<file path="src/rtl/ddr_sched_pkg.sv">
// Shared types and constants for the DDR command scheduler.
package ddr_sched_pkg;

    typedef enum logic [1:0] {
        StIdle,
        StIssue,
        StHold,
        StWait
    } state_e;

    localparam logic CMD_RD = 1'b0;
    localparam logic CMD_WR = 1'b1;

    function automatic int unsigned beat_bytes(input int unsigned data_width);
        return data_width / 8;
    endfunction

endpackage

</file>
<file path="src/rtl/rr_arb2.sv">
// Two-way round-robin arbiter: req[0] is the read client, req[1] the write client.
module rr_arb2
    import ddr_sched_pkg::*;
(
    input  logic       clk,
    input  logic       rst,
    input  logic [1:0] req,
    input  logic       update,
    output logic [1:0] grant
);

    // Holds CMD_RD or CMD_WR for the client granted most recently.
    logic last_grant_q;

    always_comb begin
        grant = req;
        if (req == 2'b11) begin
            grant = (last_grant_q == CMD_WR) ? 2'b01 : 2'b10;
        end
    end

    always_ff @(posedge clk or posedge rst) begin
        if (rst) begin
            last_grant_q <= CMD_WR;
        end else if (update && (grant != 2'b00)) begin
            last_grant_q <= grant[1];
        end
    end

endmodule

</file>
<file path="src/rtl/ddr_cmd_sched.sv">
// Arbitrates read/write clients, splits each request into MAX_CHUNK-sized mover
// commands and waits for the mover to go idle between chunks.
module ddr_cmd_sched
    import ddr_sched_pkg::*;
#(
    parameter int unsigned C_AXI_ADDR_WIDTH = 64,
    parameter int unsigned C_AXI_DATA_WIDTH = 256,
    parameter int unsigned SINGLE_LEN       = 24,
    parameter int unsigned MAX_CHUNK        = 4096
) (
    input  logic                        clk,
    input  logic                        rst,
    input  logic                        init_cmptd,
    input  logic                        rd_req_valid,
    output logic                        rd_req_ready,
    input  logic [C_AXI_ADDR_WIDTH-1:0] rd_req_addr,
    input  logic [SINGLE_LEN-1:0]       rd_req_len,
    output logic                        rd_done,
    input  logic                        wr_req_valid,
    output logic                        wr_req_ready,
    input  logic [C_AXI_ADDR_WIDTH-1:0] wr_req_addr,
    input  logic [SINGLE_LEN-1:0]       wr_req_len,
    output logic                        wr_done,
    output logic [C_AXI_ADDR_WIDTH-1:0] ddr_st_addr_out,
    output logic [SINGLE_LEN-1:0]       ddr_len,
    output logic                        ddr_conf,
    output logic                        cmd_type,
    input  logic                        dp_idle,
    output logic                        busy
);

    localparam int unsigned           BeatBytes = beat_bytes(C_AXI_DATA_WIDTH);
    localparam logic [SINGLE_LEN-1:0] LenMask   = ~SINGLE_LEN'(BeatBytes - 1);
    localparam logic [SINGLE_LEN-1:0] MaxChunk  = SINGLE_LEN'(MAX_CHUNK);

    state_e                      state_q, state_d;
    logic [C_AXI_ADDR_WIDTH-1:0] addr_q, addr_d, src_addr;
    logic [SINGLE_LEN-1:0]       rem_q, rem_d, src_rem, chunk;
    logic                        type_q, type_d, src_type;
    logic [1:0]                  arb_req, grant;
    logic                        handshake;
    logic                        conf_d, rd_done_d, wr_done_d;

    assign arb_req = (!rst && (state_q == StIdle) && init_cmptd && dp_idle) ?
                     {wr_req_valid, rd_req_valid} : 2'b00;

    rr_arb2 u_arb (
        .clk    (clk),
        .rst    (rst),
        .req    (arb_req),
        .update (handshake),
        .grant  (grant)
    );

    assign rd_req_ready = grant[0];
    assign wr_req_ready = grant[1];
    assign handshake    = |grant;

    always_comb begin
        // Source of the next chunk: the fresh request on handshake, else the latched remainder.
        src_addr = addr_q;
        src_rem  = rem_q;
        src_type = type_q;
        if (handshake) begin
            src_addr = grant[1] ? wr_req_addr : rd_req_addr;
            src_rem  = (grant[1] ? wr_req_len : rd_req_len) & LenMask;
            src_type = grant[1] ? CMD_WR : CMD_RD;
        end
        chunk = (src_rem < MaxChunk) ? src_rem : MaxChunk;

        state_d   = state_q;
        addr_d    = addr_q;
        rem_d     = rem_q;
        type_d    = type_q;
        rd_done_d = 1'b0;
        wr_done_d = 1'b0;

        if (!init_cmptd) begin
            state_d = StIdle;
        end else begin
            case (state_q)
                StIdle: begin
                    if (handshake) begin
                        addr_d = src_addr;
                        rem_d  = src_rem;
                        type_d = src_type;
                        if (src_rem == '0) begin
                            rd_done_d = (src_type == CMD_RD);
                            wr_done_d = (src_type == CMD_WR);
                        end else begin
                            state_d = StIssue;
                        end
                    end
                end
                StIssue: state_d = StHold;
                StHold:  state_d = StWait;
                StWait: begin
                    if (dp_idle) begin
                        if (rem_q != '0) begin
                            state_d = StIssue;
                        end else begin
                            state_d   = StIdle;
                            rd_done_d = (type_q == CMD_RD);
                            wr_done_d = (type_q == CMD_WR);
                        end
                    end
                end
                default: state_d = StIdle;
            endcase
        end

        // Outputs are registered, so the chunk is consumed on the edge that enters ISSUE.
        conf_d = (state_d == StIssue);
        if (conf_d) begin
            addr_d = src_addr + C_AXI_ADDR_WIDTH'(chunk);
            rem_d  = src_rem - chunk;
            type_d = src_type;
        end
    end

    always_ff @(posedge clk or posedge rst) begin
        if (rst) begin
            state_q         <= StIdle;
            addr_q          <= '0;
            rem_q           <= '0;
            type_q          <= CMD_RD;
            ddr_conf        <= 1'b0;
            rd_done         <= 1'b0;
            wr_done         <= 1'b0;
            busy            <= 1'b0;
            ddr_st_addr_out <= '0;
            ddr_len         <= '0;
            cmd_type        <= CMD_RD;
        end else begin
            state_q  <= state_d;
            addr_q   <= addr_d;
            rem_q    <= rem_d;
            type_q   <= type_d;
            ddr_conf <= conf_d;
            rd_done  <= rd_done_d;
            wr_done  <= wr_done_d;
            busy     <= (state_d != StIdle);
            if (conf_d) begin
                ddr_st_addr_out <= src_addr;
                ddr_len         <= chunk;
                cmd_type        <= src_type;
            end
        end
    end

endmodule

</file>
<file path="config.mk">
export PLATFORM = ihp-sg13g2
export DESIGN_NAME = ddr_cmd_sched
export DESIGN_NICKNAME = d
export VERILOG_FILES = /design/src/rtl/ddr_sched_pkg.sv /design/src/rtl/rr_arb2.sv /design/src/rtl/ddr_cmd_sched.sv
export SDC_FILE = /design/constraint.sdc
export NUM_CORES = 1
export LEC_CHECK = 0
export ABC_AREA = 1
export BUFFER_PORTS_ARGS = -buffer_cell sg13g2_buf_2
export CAP_MARGIN = 10
export CELL_PAD_IN_SITES_DETAIL_PLACEMENT = 0
export CELL_PAD_IN_SITES_GLOBAL_PLACEMENT = 1
export CORE_MARGIN = 35
export CORE_UTILIZATION = 45
export CTS_BUF_LIST = sg13g2_buf_4 sg13g2_buf_8
export DETAILED_ROUTE_END_ITERATION = 16
export PLACE_DENSITY_LB_ADDON = 0.1
export REMOVE_ABC_BUFFERS = 1
export SYNTH_ARGS = -nofsm -noshare
export SYNTH_HDL_FRONTEND = slang
export SYNTH_SLANG_ARGS = --single-unit
export TNS_END_PERCENT = 30
</file>
<file path="constraint.sdc">
create_clock -name clk -period 12.5 [get_ports clk]
set_clock_uncertainty 0.2 [all_clocks]
set_input_delay 1.25 -clock clk [delete_from_list [all_inputs] [get_ports clk]]
set_output_delay 1.25 -clock clk [all_outputs]
set_load 0.02 [all_outputs]
</file>
# After elaboration in Yosys (flattened, before gate mapping)
# Cells that the tools add are included.
dict set report totals {
  register_bits 185
  latch_bits 0
  ram_bits 0
  rom_bits 0
  inputBits 182
  out_inout_bits 95
  wordCells 77
  n_memories 0
}
dict set report op_classes {
  n_addsub 2
  n_mul 0
  div_mod_pow 0
  n_lt_le_gt_ge 1
  n_eq_ne 5
  shift 0
  n_mux 40
  bitwise_logic 2
  n_reduce_logical 15
}
# cell n
set op_table {}
lappend op_table {{64-bit two-way mux} 6}
lappend op_table {{24-bit two-way mux} 7}
lappend op_table {{64-bit by 24-bit adder with 64-bit output} 1}
lappend op_table {{24-bit logical NOT} 1}
lappend op_table {{24-bit by 13-bit < comparator with 1-bit output, second input constant} 1}
lappend op_table {{24-bit nonzero test} 1}
lappend op_table {{24-bit subtractor} 1}
lappend op_table {{1-bit two-way mux} 17}
lappend op_table {{2-bit two-way mux} 7}
lappend op_table {{2-bit nonzero test} 5}
lappend op_table {{2-bit case mux with 4 select lines} 1}
lappend op_table {{2-bit == test, second input constant} 3}
lappend op_table {{2-bit by 1-bit == test with 1-bit output, second input constant} 2}
lappend op_table {{1-bit logical AND} 4}
lappend op_table {{1-bit case mux with 2 select lines} 2}
lappend op_table {{3-bit AND reduction} 1}
lappend op_table {{2-bit logical NOT} 1}
lappend op_table {{1-bit inverter} 2}
lappend op_table {{2-bit OR reduction} 1}
lappend op_table {{1-bit logical NOT} 1}

# Logic depth before layout (Yosys ltp)
# Gate-level depths: netlist of the first run.
dict set report logic_depth {
  ltp_word 17
  depth_mapped 34
  depth_no_buf 32
}

# Cells and area by module
# From an unflattened synthesis of the first run, not the netlist that was laid out.
dict set report unflattened {
  hier_cells 1494
  hier_area_um2 19598.1
}
# mod n_inst cells_per_inst area_each_um2 seq_area_each_um2
set by_module_without_submodules {}
lappend by_module_without_submodules {ddr_cmd_sched 1 1483 19469.3 8475.1}
lappend by_module_without_submodules {rr_arb2 1 11 128.8 49.0}

# Worst setup path before layout of the first run
# No wires, ideal clock.
dict set report synth_path {
  kind {input-to-reg}
  start {input rst}
  end {register addr_q[41]}
  setup_time_ns 0.125
  t_arrival_ns 6.824
  t_required_ns 12.175
  slack_ns 5.350
  cell_stages 31
  path_buffers 2
  path_cell_list {inv_1 -> nand3_1 -> nor2b_2 -> buf_8 -> nand2_2 -> buf_8 -> nand2_2 -> nand3_1 -> o21ai_1 -> nand2_2 -> nor2_2 -> nand2_2 -> nor3_2 -> a21oi_2 -> nand2_2 -> nand3_1 -> nand3_1 -> nand3_1 -> nand2_2 -> nand3_1 -> nand2_2 -> nand3_1 -> nand2_2 -> nand2_2 -> nor2_2 -> nand4_1 -> nor2_2 -> nand4_1 -> nor2_1 -> nand3_1 -> xnor2_1}
}
dict set report synth_via {
  elab_chain_len 17
  elab_cells_between_ends 29
  cone_classes {1 x add/sub; 1 x order compare; 2 x eq/ne; 15 x mux; 10 x reduce/logical}
}
# element line
set synth_rtl {}
lappend synth_rtl {{start: declaration} ddr_cmd_sched.sv:12} ;# input logic rst,
lappend synth_rtl {{1-bit logical NOT (no source line) (*)} --}
lappend synth_rtl {{1-bit logical AND (*) (3 in series)} ddr_cmd_sched.sv:44} ;# assign arb_req = (!rst && (state_q == StIdle) && init_cmptd && dp_idle) ?
lappend synth_rtl {{2-bit two-way mux (*)} ddr_cmd_sched.sv:44}
lappend synth_rtl {{2-bit == test} rr_arb2.sv:17} ;# if (req == 2'b11) begin
lappend synth_rtl {{2-bit two-way mux (*)} rr_arb2.sv:17}
lappend synth_rtl {{parallel branches: the longest is 10 deep, another holds 64-bit by 24-bit adder with 64-bit output} --}
lappend synth_rtl {{end signal: assignment} ddr_cmd_sched.sv:136} ;# addr_q <= addr_d;
lappend synth_rtl {{end: declaration} ddr_cmd_sched.sv:37} ;# logic [C_AXI_ADDR_WIDTH-1:0] addr_q, addr_d, src_addr;
# Mark *: on every way between the ends. The select of a mux whose other input is x is not followed.
# A chain may end at the register's enable or synchronous reset.

# Worst setup path after layout of the first run
dict set report layout_path {
  start {input rst}
  end {register addr_q[61]}
}
# The elaborated chain is that of the path after synthesis.

==> results.yml, run 1 <==
floorplanning:
  taps: 0
  core_area_sq_um: 39200
  die_h_microns: 269
  rows: 52
  pin_count: 277
  die-area_sq_um: 72600
  start_util_pct: 45.7
  die_width_microns: 269
timing:
  setup_violations: 0
  worst_pin_slew_ns: 0.396
  period_minus_slack_ns: 5.51
  slew_headroom_pct: 84.2
  max_freq_ghz: 0.182
  fin_ws_ns: 6.99
  fin_setup_tns_ns: 0
  finalHoldViolCount: 0
  drv_fanout: 1
  finalCritPeriodShare_pct: 44.0
  slew_violations: 0
  rsz0062_at_grt: "false"
setup_path:
  arrival_ns: 5.49
  cp_common_cell: "nand2_2"
  endpoint_kind: "flip-flop"
  critical-path-max-stage-delay_ns: 0.38
  cp-start-kind: "input port"
  slowest_stage: "nand4_1"
  worst-path-max-fanout: 8
  critPathKind: "input port to flip-flop"
  cp_data_required_time_ns: 12.48
routing:
  drt-pass1-iter-count: 5
  top_layer_used: "Metal4"
  ant_nets: 0
  vias_per_cell: 5.61
  routed-wl-metal3_microns: 21400
  drc: 0
  drt_iter0_drc: 451
  vias: 9205
  metal4WireLength_microns: 826
  drt-total-wl_microns: 47400
  drt-metal2-wl_microns: 25200
  post_drt_wl_per_cell_microns: 28.9
clock_tree:
  root_buffer: "buf_8"
  cts_hold_buf: 0
  h-tree-depth: 5
  cts_made_buffers: 49
  cts_setup_buffers: 0
  insertion_delay_ns: 0.31
  tritoncts: "built"
  path_clk_slew_ns: 0.03
  clock_sinks: 174
  clockBufferDepth: 3
  cts_resized: 0
logic_synthesis:
  synth_top_area_cell: "dfrbpq_1"
  ys_seq_area_share_pct: 47.6
  synth-seq-cells: 174
  synth_flop_cell: "dfrbpq_1"
  synth_area_sq_um: 17900
  synth_cells: 1275
  ys_warn_count: 1
  netlist.area_leader.share_pct: 47.6
  synth_cell_type_count: 34
  yosys-top-cells-area: "dfrbpq_1 (48%), a21oi_1 (7.3%), nor2_1 (6.9%), nand2_1 (6.8%), inv_1 (6.1%)"
  syn_avg_cell_area_sq_um: 14.0
layout:
  fin_nets: 1810
  fill_cells: 2305
  drive_above_1_share_pct: 20.3
  antennaDiodeCount: 0
  synthToLayoutAreaGrowth_pct: 21.1
  final_common_cell: "buf_2"
  final_cell_mix: "buf_2 (255), inv_1 (213), dfrbpq_1 (174)"
  fin_cells: 1640
pwr:
  p_sw_share_pct: 26.4
  leakagePower_nw: 1190
  switchingPower_mw: 0.523
  internal_power_mw: 1.46
  combPwrFrac_pct: 24.5
  p_per_area_nw_per_um2: 91.4
  peakVddDrop_mv: 1.42
  seq_power_share_pct: 52.2
  p_clk_share_pct: 23.3
grt:
  grt_pass1_vias: 9734
  grtUsageTotal_pct: 8.42
  antenna_found_initial: 0
  grt_max_degree: 17
  grt-ovfl-total: 0
  grt_pass1_wl_microns: 69800
run:
  cap_viol_max_count: 0
placed_design:
  io_buffers: 255
  gp_congestion: 0.561
  dp.cells: 1577
  hpwl_microns: 39800
  pre_cts_ws_ns: 6.61
hold_path:
  hp-class: "flip-flop to flip-flop"
run_status:
  status: "finished, violations left"
  violations: "fanout limit"
==> state kept, by name, indices dropped and copies added, names as in the netlist, 2 cells and up <==
| name | flops |
|---|---|
| addr_q | 64 |
| ddr_len | 13 |
| ddr_st_addr_out | 64 |
| rem_q | 24 |
| state_q | 2 |
==> final timing paths <==
check	slack (ns)	depth (start not counted)	end	startpoint
worst max-delay path	6.99	31	addr_q[61]	rst
worst min-delay path	0.09	2	ddr_len[12]	ddr_len[12]
worst max register to register	7.92	30	addr_q[61]	state_q[0]
worst min register to register	0.09	2	ddr_len[12]	ddr_len[12]
max in group asynchronous	9.64	8	addr_q[49]	rst
min in group asynchronous	1.10	2	busy	rst
==> power by group through the flow <==
stage	Combinational, mW	Sequential (mW)	Clock (mW)
after floorplan	0.250	1.09	0
after global placement	0.487	1.04	0
after detailed placement	0.492	1.04	0
after CTS	0.494	1.04	0.465
after global routing	0.545	1.05	0.490
final	0.485	1.03	0.462
==> worst max-delay path, delay by kind of cell <==
kind / cells / cell delay, ns
AO/OA/AOI/OAI: 1 / 0.10
AND/OR/NAND/NOR: 24 / 3.26
buffers and inverters: 5 / 0.78
XOR/XNOR: 1 / 0.11
==> synthesized netlist by cell type (7+ instances only) <==
| library cell | number |
|---|---|
| nand2_1 | 167 |
| nor3_1 | 28 |
| dfrbpq_1 | 174 |
| a21oi_1 | 144 |
| a22oi_1 | 70 |
| nand2_2 | 11 |
| nand2b_1 | 20 |
| nor4_1 | 9 |
| buf_2 | 7 |
| xnor2_1 | 59 |
| inv_1 | 199 |
| nand4_1 | 15 |
| nand3_1 | 49 |
| mux2_1 | 9 |
| nor2_1 | 170 |
| buf_1 | 56 |
| o21ai_1 | 33 |
==> logic make-up (layout without fill, tap and decap cells) <==
group | Yosys count | count (layout) | synth area share, %
simple gates | 499 | 499 | 22.7
flops | 174 | 174 | 47.6
mux | 9 | 9 | 0.913
compound gates | 254 | 254 | 13.7
buf+inv | 273 | 628 | 9.67
xor+xnor | 65 | 65 | 5.27
other cells | 1 | 11 | 0.0406
==> layout make-up <==
class	instances	area [sq um]	area share (%)
Clock inverter	14	76.2	0.352
Multi-Input combinational cell	827	7630	35.2
Clock buffer	49	1160	5.33
Timing Repair Buffer	363	3100	14.3
Sequential cell	174	8520	39.3
Tie cell	11	79.8	0.368
Inverter	202	1110	5.11
==> layer usage <==
layer	track usage (%)	vias up
Metal5	0	-
Metal4	0	0
Metal3	13.7	135
Metal2	20.7	4127
Metal1	-	4943
==> stage by stage <==
step	area, sq um	power [mW]	utilization (%)	hold slack, ns
4_1_cts	21700	2.00	55.4	0.0900
3_3_place_gp	20400	1.52	52.2	0.0786
5_1_grt	21700	2.08	55.4	0.0988
3_5_place_dp	20400	1.53	52.2	0.0841
2_1_floorplan	17300	1.34	-	0.0689
6_report	21700	1.98	55.4	0.0922
Note: power is estimated with default switching activity, not from simulation.
==> run 2: changes to the inputs <==
Settings changed: CORE_UTILIZATION 45 to 38.
Clock period 12.5 ns to 4.5 ns, I/O delays scaled along.
==> run 2 against run 1 <==
  * The run still ends with fanout limit unresolved
  * Worst setup slack got worse by 6.5 ns
  * Hold slack worse by 0.0046 ns
  * Critical path depth up 2
  * Core utilization is 7.8 points lower
  * Sequential share of layout area decreased by 0.27 points
  * Register-to-register slack worse by 7.4 ns
  * Routed wire length up 6.1%
  * Non-clock buffer count up 18
  * Via count up 0.95%
  * Cell area increased by 0.70%
  * Clock power rose to 2.8 times the previous value
  * Global-route usage is 0.51 points lower
  * Critical path type unchanged
  * Largest power group unchanged
==> results.yml, run 2 (synthesized netlist as in run 1, its figures left out) <==
layout:
  fin_cells: 1658
  final_common_cell: "buf_2"
  fin_nets: 1828
  synthToLayoutAreaGrowth_pct: 22.0
  multi_input_area_sq_um: 7640
  fill_cells: 2922
  stdcell_area_sq_um: 21800
  reg.largest.list: "addr_q (64), ddr_st_addr_out (64), rem_q (24)"
  drive_above_1_share_pct: 20.4
  seqCellArea_sq_um: 8520
  final_cell_mix: "buf_2 (259), inv_1 (213), dfrbpq_1 (174)"
  antennaDiodeCount: 0
  fin_util_pct: 47.5
placed_design:
  gp_congestion: 0.561
  io_buffers: 255
  place_area_sq_um: 20600
  pre_cts_ws_ns: -0.0631
  dp.cells: 1591
  hpwl_microns: 42700
timing:
  setup_violations: 0
  finalHoldViolCount: 0
  finalCritPeriodShare_pct: 89.1
  worst_pin_slew_ns: 0.309
  drv_fanout: 1
  period_minus_slack_ns: 4.01
  fin_setup_tns_ns: 0
  slew_violations: 0
  fin_ws_ns: 0.489
  max_freq_ghz: 0.249
  slew_headroom_pct: 87.7
  rsz0062_at_grt: "false"
setup_path:
  slowest_stage: "a21oi_1"
  cp-start-kind: "input port"
  path_buf_inv: 5
  critPathKind: "input port to flip-flop"
  rrSetupSlack_ns: 0.51
  cp_data_required_time_ns: 4.49
  arrival_ns: 4.00
  reg2reg_depth: 28
  worst-path-max-fanout: 8
  critPathTopFamily: "simple AND/OR/NAND/NOR gates"
  endpoint_kind: "flip-flop"
  critical-path-max-stage-delay_ns: 0.21
  reg2reg_to: "addr_q[60]"
  r2r_start: "state_q[0]"
  cp_common_cell: "nand2_2"
routing:
  drt-total-wl_microns: 50300
  vias_per_cell: 5.60
  vias: 9292
  post_drt_wl_per_cell_microns: 30.3
  routed-wl-metal3_microns: 24600
  top_layer_used: "Metal4"
  drc: 0
  drt-pass1-iter-count: 5
  ant_nets: 0
  drt_iter0_drc: 362
  drt-metal2-wl_microns: 25000
  metal4WireLength_microns: 584
grt:
  grt_max_degree: 17
  grt_pass1_wl_microns: 73300
  grt-ovfl-total: 0
  grtUsageTotal_pct: 7.92
  antenna_found_initial: 0
  grt_pass1_vias: 10200
clock_tree:
  tritoncts: "built"
  clock_sinks: 174
  insertion_delay_ns: 0.31
  h-tree-depth: 5
  clockBufferDepth: 3
  root_buffer: "buf_8"
  path_clk_slew_ns: 0.03
  cts_hold_buf: 0
  cts_made_buffers: 49
floorplanning:
  pin_count: 277
  die_h_microns: 287
  start_util_pct: 39.0
  die_width_microns: 287
  taps: 0
  rows: 56
  core_area_sq_um: 45900
  die-area_sq_um: 82400
pwr:
  p_per_area_nw_per_um2: 253
  switchingPower_mw: 1.47
  seq_power_share_pct: 52.1
  combPwrFrac_pct: 24.6
  p_sw_share_pct: 26.6
  peakVddDrop_mv: 6.07
  internal_power_mw: 4.05
  leakagePower_nw: 1580
  p_clk_share_pct: 23.3
hold_path:
  hold-path-endpoint: "ddr_len[9]"
  min_from: "ddr_len[9]"
  whs_path_depth: 2
  hp-class: "flip-flop to flip-flop"
run:
  cap_viol_max_count: 0
run_status:
  violations: "fanout limit"
  status: "finished, violations left"
-- run 2: cell types whose count changed in the layout (fill, tap and decap cells not counted) --
cell | before | now
buf_1 | 108 | 121
buf_2 | 255 | 259
buf_4 | 0 | 1
nor3_1 | 28 | 27
nor3_2 | 6 | 7
-- run 2: area by class of cell --
class                      instances  area share [%]
clock inverter                    14           0.349
multi-input combinational        827            35.0
tie                               11           0.366
timing repair buffer             381            14.9
inverter                         202            5.08
sequential                       174            39.0
clock buffer                      49            5.29
-- run 2: worst max-delay path by stage --
stage                            start          to  slack (ns)  cells after the start
floorplan                          rst   rem_q[22]       -7.01                     27
global placement          wr_req_valid  addr_q[60]        0.05                     29
detailed placement        wr_req_valid  addr_q[60]       -0.06                     29
CTS                         state_q[0]  addr_q[60]        0.26                     27
global route        u_arb.last_grant_q  addr_q[51]        0.03                     32
finish                    wr_req_valid  addr_q[51]        0.49                     33
-- run 2: worst min-delay path, cell delays in order, from the launching register on --
cell and delay, ns:
dfrbpq_1 0.18, nand2_1 0.04, o21ai_1 0.04
-- run 2: stage by stage --
stage	hold WS, ns	power (mW)
6_report	0.0876	5.52
5_1_grt	0.107	5.81
4_1_cts	0.0934	5.57
3_5_place_dp	0.0833	4.28
3_3_place_gp	0.0782	4.27
2_1_floorplan	0.0689	3.73
-- run 2: power by group through the flow --
stage | registers [mW] | clock network, mW | logic, mW
floorplan | 3.03 | 0 | 0.695
global placement | 2.89 | 0 | 1.38
detailed placement | 2.89 | 0 | 1.39
CTS | 2.88 | 1.30 | 1.39
global route | 2.91 | 1.37 | 1.53
finish | 2.87 | 1.29 | 1.36
-- run 2: timing repair --
action	CTS	global route
setup buffers	0	4
hold endpoints to repair	0	0
resized for setup	0	1
setup endpoints to repair	0	11
-- run 2: metal layers --
metal | up-vias | GRT usage (%)
Metal4 | 0 | 0
Metal3 | 88 | 14.1
Metal2 | 4211 | 17.9
Metal5 | - | 0
Metal1 | 4993 | -
==> run 3: changes to the inputs <==
Settings changed: ABC_AREA 1 to 0, CORE_UTILIZATION 38 to 40.
==> run 3 against run 2 <==
  * The flow still finishes with violations (fanout limit)
  * Combinational power barely moved
  * Critical path depth down 17
  * Die area is 1.8% higher
  * Hold slack lost 0.0077 ns
  * Critical endpoint is now addr_q[62]
  * Routed wire length increased by 6.8%
  * Sequential cell count did not move
  * Total power rose by 0.34%
==> results.yml, run 3 <==
layout:
  final_common_cell: "buf_2"
  fin_cells: 1538
  seqCellArea_sq_um: 8520
  multi_input_area_sq_um: 9450
  reg.largest.list: "addr_q (64), ddr_st_addr_out (64), rem_q (24)"
  drive_above_1_share_pct: 20.6
  final_cell_mix: "buf_2 (260), dfrbpq_1 (174), buf_1 (118)"
  fill_cells: 2869
  antennaDiodeCount: 0
  synthToLayoutAreaGrowth_pct: 18.0
  fin_nets: 1708
  stdcell_area_sq_um: 22800
  fin_util_pct: 48.2
routing:
  vias_per_cell: 6.16
  ant_nets: 0
  drt-total-wl_microns: 53700
  drt-metal2-wl_microns: 28900
  post_drt_wl_per_cell_microns: 34.9
  routed-wl-metal3_microns: 24300
  drt_iter0_drc: 427
  metal4WireLength_microns: 444
  drt-pass1-iter-count: 4
  vias: 9469
  drc: 0
floorplanning:
  taps: 0
  die_h_microns: 290
  die-area_sq_um: 83900
  rows: 57
  pin_count: 277
  die_width_microns: 290
  start_util_pct: 40.8
  core_area_sq_um: 47300
grt:
  antenna_found_initial: 0
  grt_max_degree: 17
  grt_pass1_wl_microns: 78000
  grt_pass1_vias: 10100
  grtUsageTotal_pct: 8.22
  grt-ovfl-total: 0
logic_synthesis:
  netlist_top_cells_count: "dfrbpq_1 (174), mux2_1 (105), nand2_1 (99), o21ai_1 (93), nand3_1 (84)"
  synth_cells: 1191
  synth_most_common_cell: "dfrbpq_1"
  synth-seq-cells: 174
  synth_top_area_cell: "dfrbpq_1"
  ys_warn_count: 1
  syn_avg_cell_area_sq_um: 16.2
  synth_area_sq_um: 19300
  synth_cell_type_count: 33
  yosys-top-cells-area: "dfrbpq_1 (44%), mux2_1 (9.9%), o21ai_1 (4.4%), nand3_1 (3.9%), xnor2_1 (3.8%)"
  netlist.area_leader.share_pct: 44.2
  ys_seq_area_share_pct: 44.2
  synth_flop_cell: "dfrbpq_1"
timing:
  max_freq_ghz: 0.279
  period_minus_slack_ns: 3.58
  rsz0062_at_grt: "false"
  slew_headroom_pct: 64.0
  drv_fanout: 1
  setup_violations: 0
  finalCritPeriodShare_pct: 79.6
  fin_ws_ns: 0.919
  finalHoldViolCount: 0
  whs_ns: 0.0799
  worst_pin_slew_ns: 0.902
  slew_violations: 0
  fin_setup_tns_ns: 0
setup_path:
  worst-path-max-fanout: 8
  critPathKind: "input port to flip-flop"
  endpoint_kind: "flip-flop"
  rrSetupSlack_ns: 1.04
  arrival_ns: 3.56
  cp-start-kind: "input port"
  cp_data_required_time_ns: 4.48
pwr:
  p_per_area_nw_per_um2: 243
  p_total_mw: 5.54
  leakagePower_nw: 1640
  peakVddDrop_mv: 5.15
run_status:
  violations: "fanout limit"
  status: "finished, violations left"
clock_tree:
  cts_hold_buf: 0
  path_clk_slew_ns: 0.03
  cts_made_buffers: 49
  tritoncts: "built"
  cts_setup_buffers: 0
  root_buffer: "buf_8"
  clockBufferDepth: 3
  insertion_delay_ns: 0.31
  cts_resized: 0
  clock_sinks: 174
  h-tree-depth: 5
run:
  cap_viol_max_count: 0
placed_design:
  place_area_sq_um: 21500
  gp_congestion: 0.560
  pre_cts_ws_ns: 0.507
  hpwl_microns: 44500
  dp.cells: 1475
  io_buffers: 255
hold_path:
  hp-class: "flip-flop to flip-flop"
==> run 3: area by class of cell <==
cell class	count	share of cell area, %
multi-input combinational	865	41.5
sequential	174	37.4
timing repair buffer	380	14.2
clock buffer	49	5.07
inverter	45	1.08
tie	11	0.350
clock inverter	14	0.335
==> run 3: kinds of logic (layout without fill, tap and decap cells) <==
| family | count (synthesis) | in the layout | synth area share (%) |
|---|---|---|---|
| other | 1 | 11 | 0.0376 |
| and+or+nand+nor | 460 | 460 | 21.7 |
| AOI/OAI and AO/OA | 222 | 222 | 11.5 |
| xor gates and xnor gates | 78 | 78 | 5.87 |
| muxes | 105 | 105 | 9.87 |
| DFF | 174 | 174 | 44.2 |
| buffers and inverters | 151 | 488 | 6.81 |
==> run 3: final timing paths <==
kind / from / end / depth (start not counted)
setup / recovery: wr_req_valid / addr_q[62] / 16
hold / removal: ddr_st_addr_out[5] / ddr_st_addr_out[5] / 2
setup reg to reg: u_arb.last_grant_q / addr_q[28] / 13
hold reg to reg: ddr_st_addr_out[5] / ddr_st_addr_out[5] / 2
max in group asynchronous: rst / addr_q[37] / 6
min in group asynchronous: rst / state_q[0] / 2
==> run 3: worst max-delay path, cell delays in order <==
cell	delay (ns)
buf_2	0.11
buf_1	0.20
nor2_1	0.11
nor3_2	0.37
buf_2	0.22
buf_1	0.19
buf_1	0.19
a21oi_1	0.14
nor4_1	0.23
nand3_1	0.30
nor4_2	0.25
nand4_1	0.15
buf_1	0.17
buf_1	0.18
nor4_2	0.18
xnor2_1	0.11
==> run 3: metal layers <==
layer   share of wire (%)  GRT usage (%)
Metal2                 54           19.9
Metal5              0.034              0
Metal3                 45           13.6
Metal4               0.83              0
==> run 3: power breakdown <==
group / total, mW / internal, mW / switching, mW
Clock: 1.30 / 0.807 / 0.491
Sequential: 2.87 / 2.73 / 0.145
Combinational: 1.37 / 0.586 / 0.781
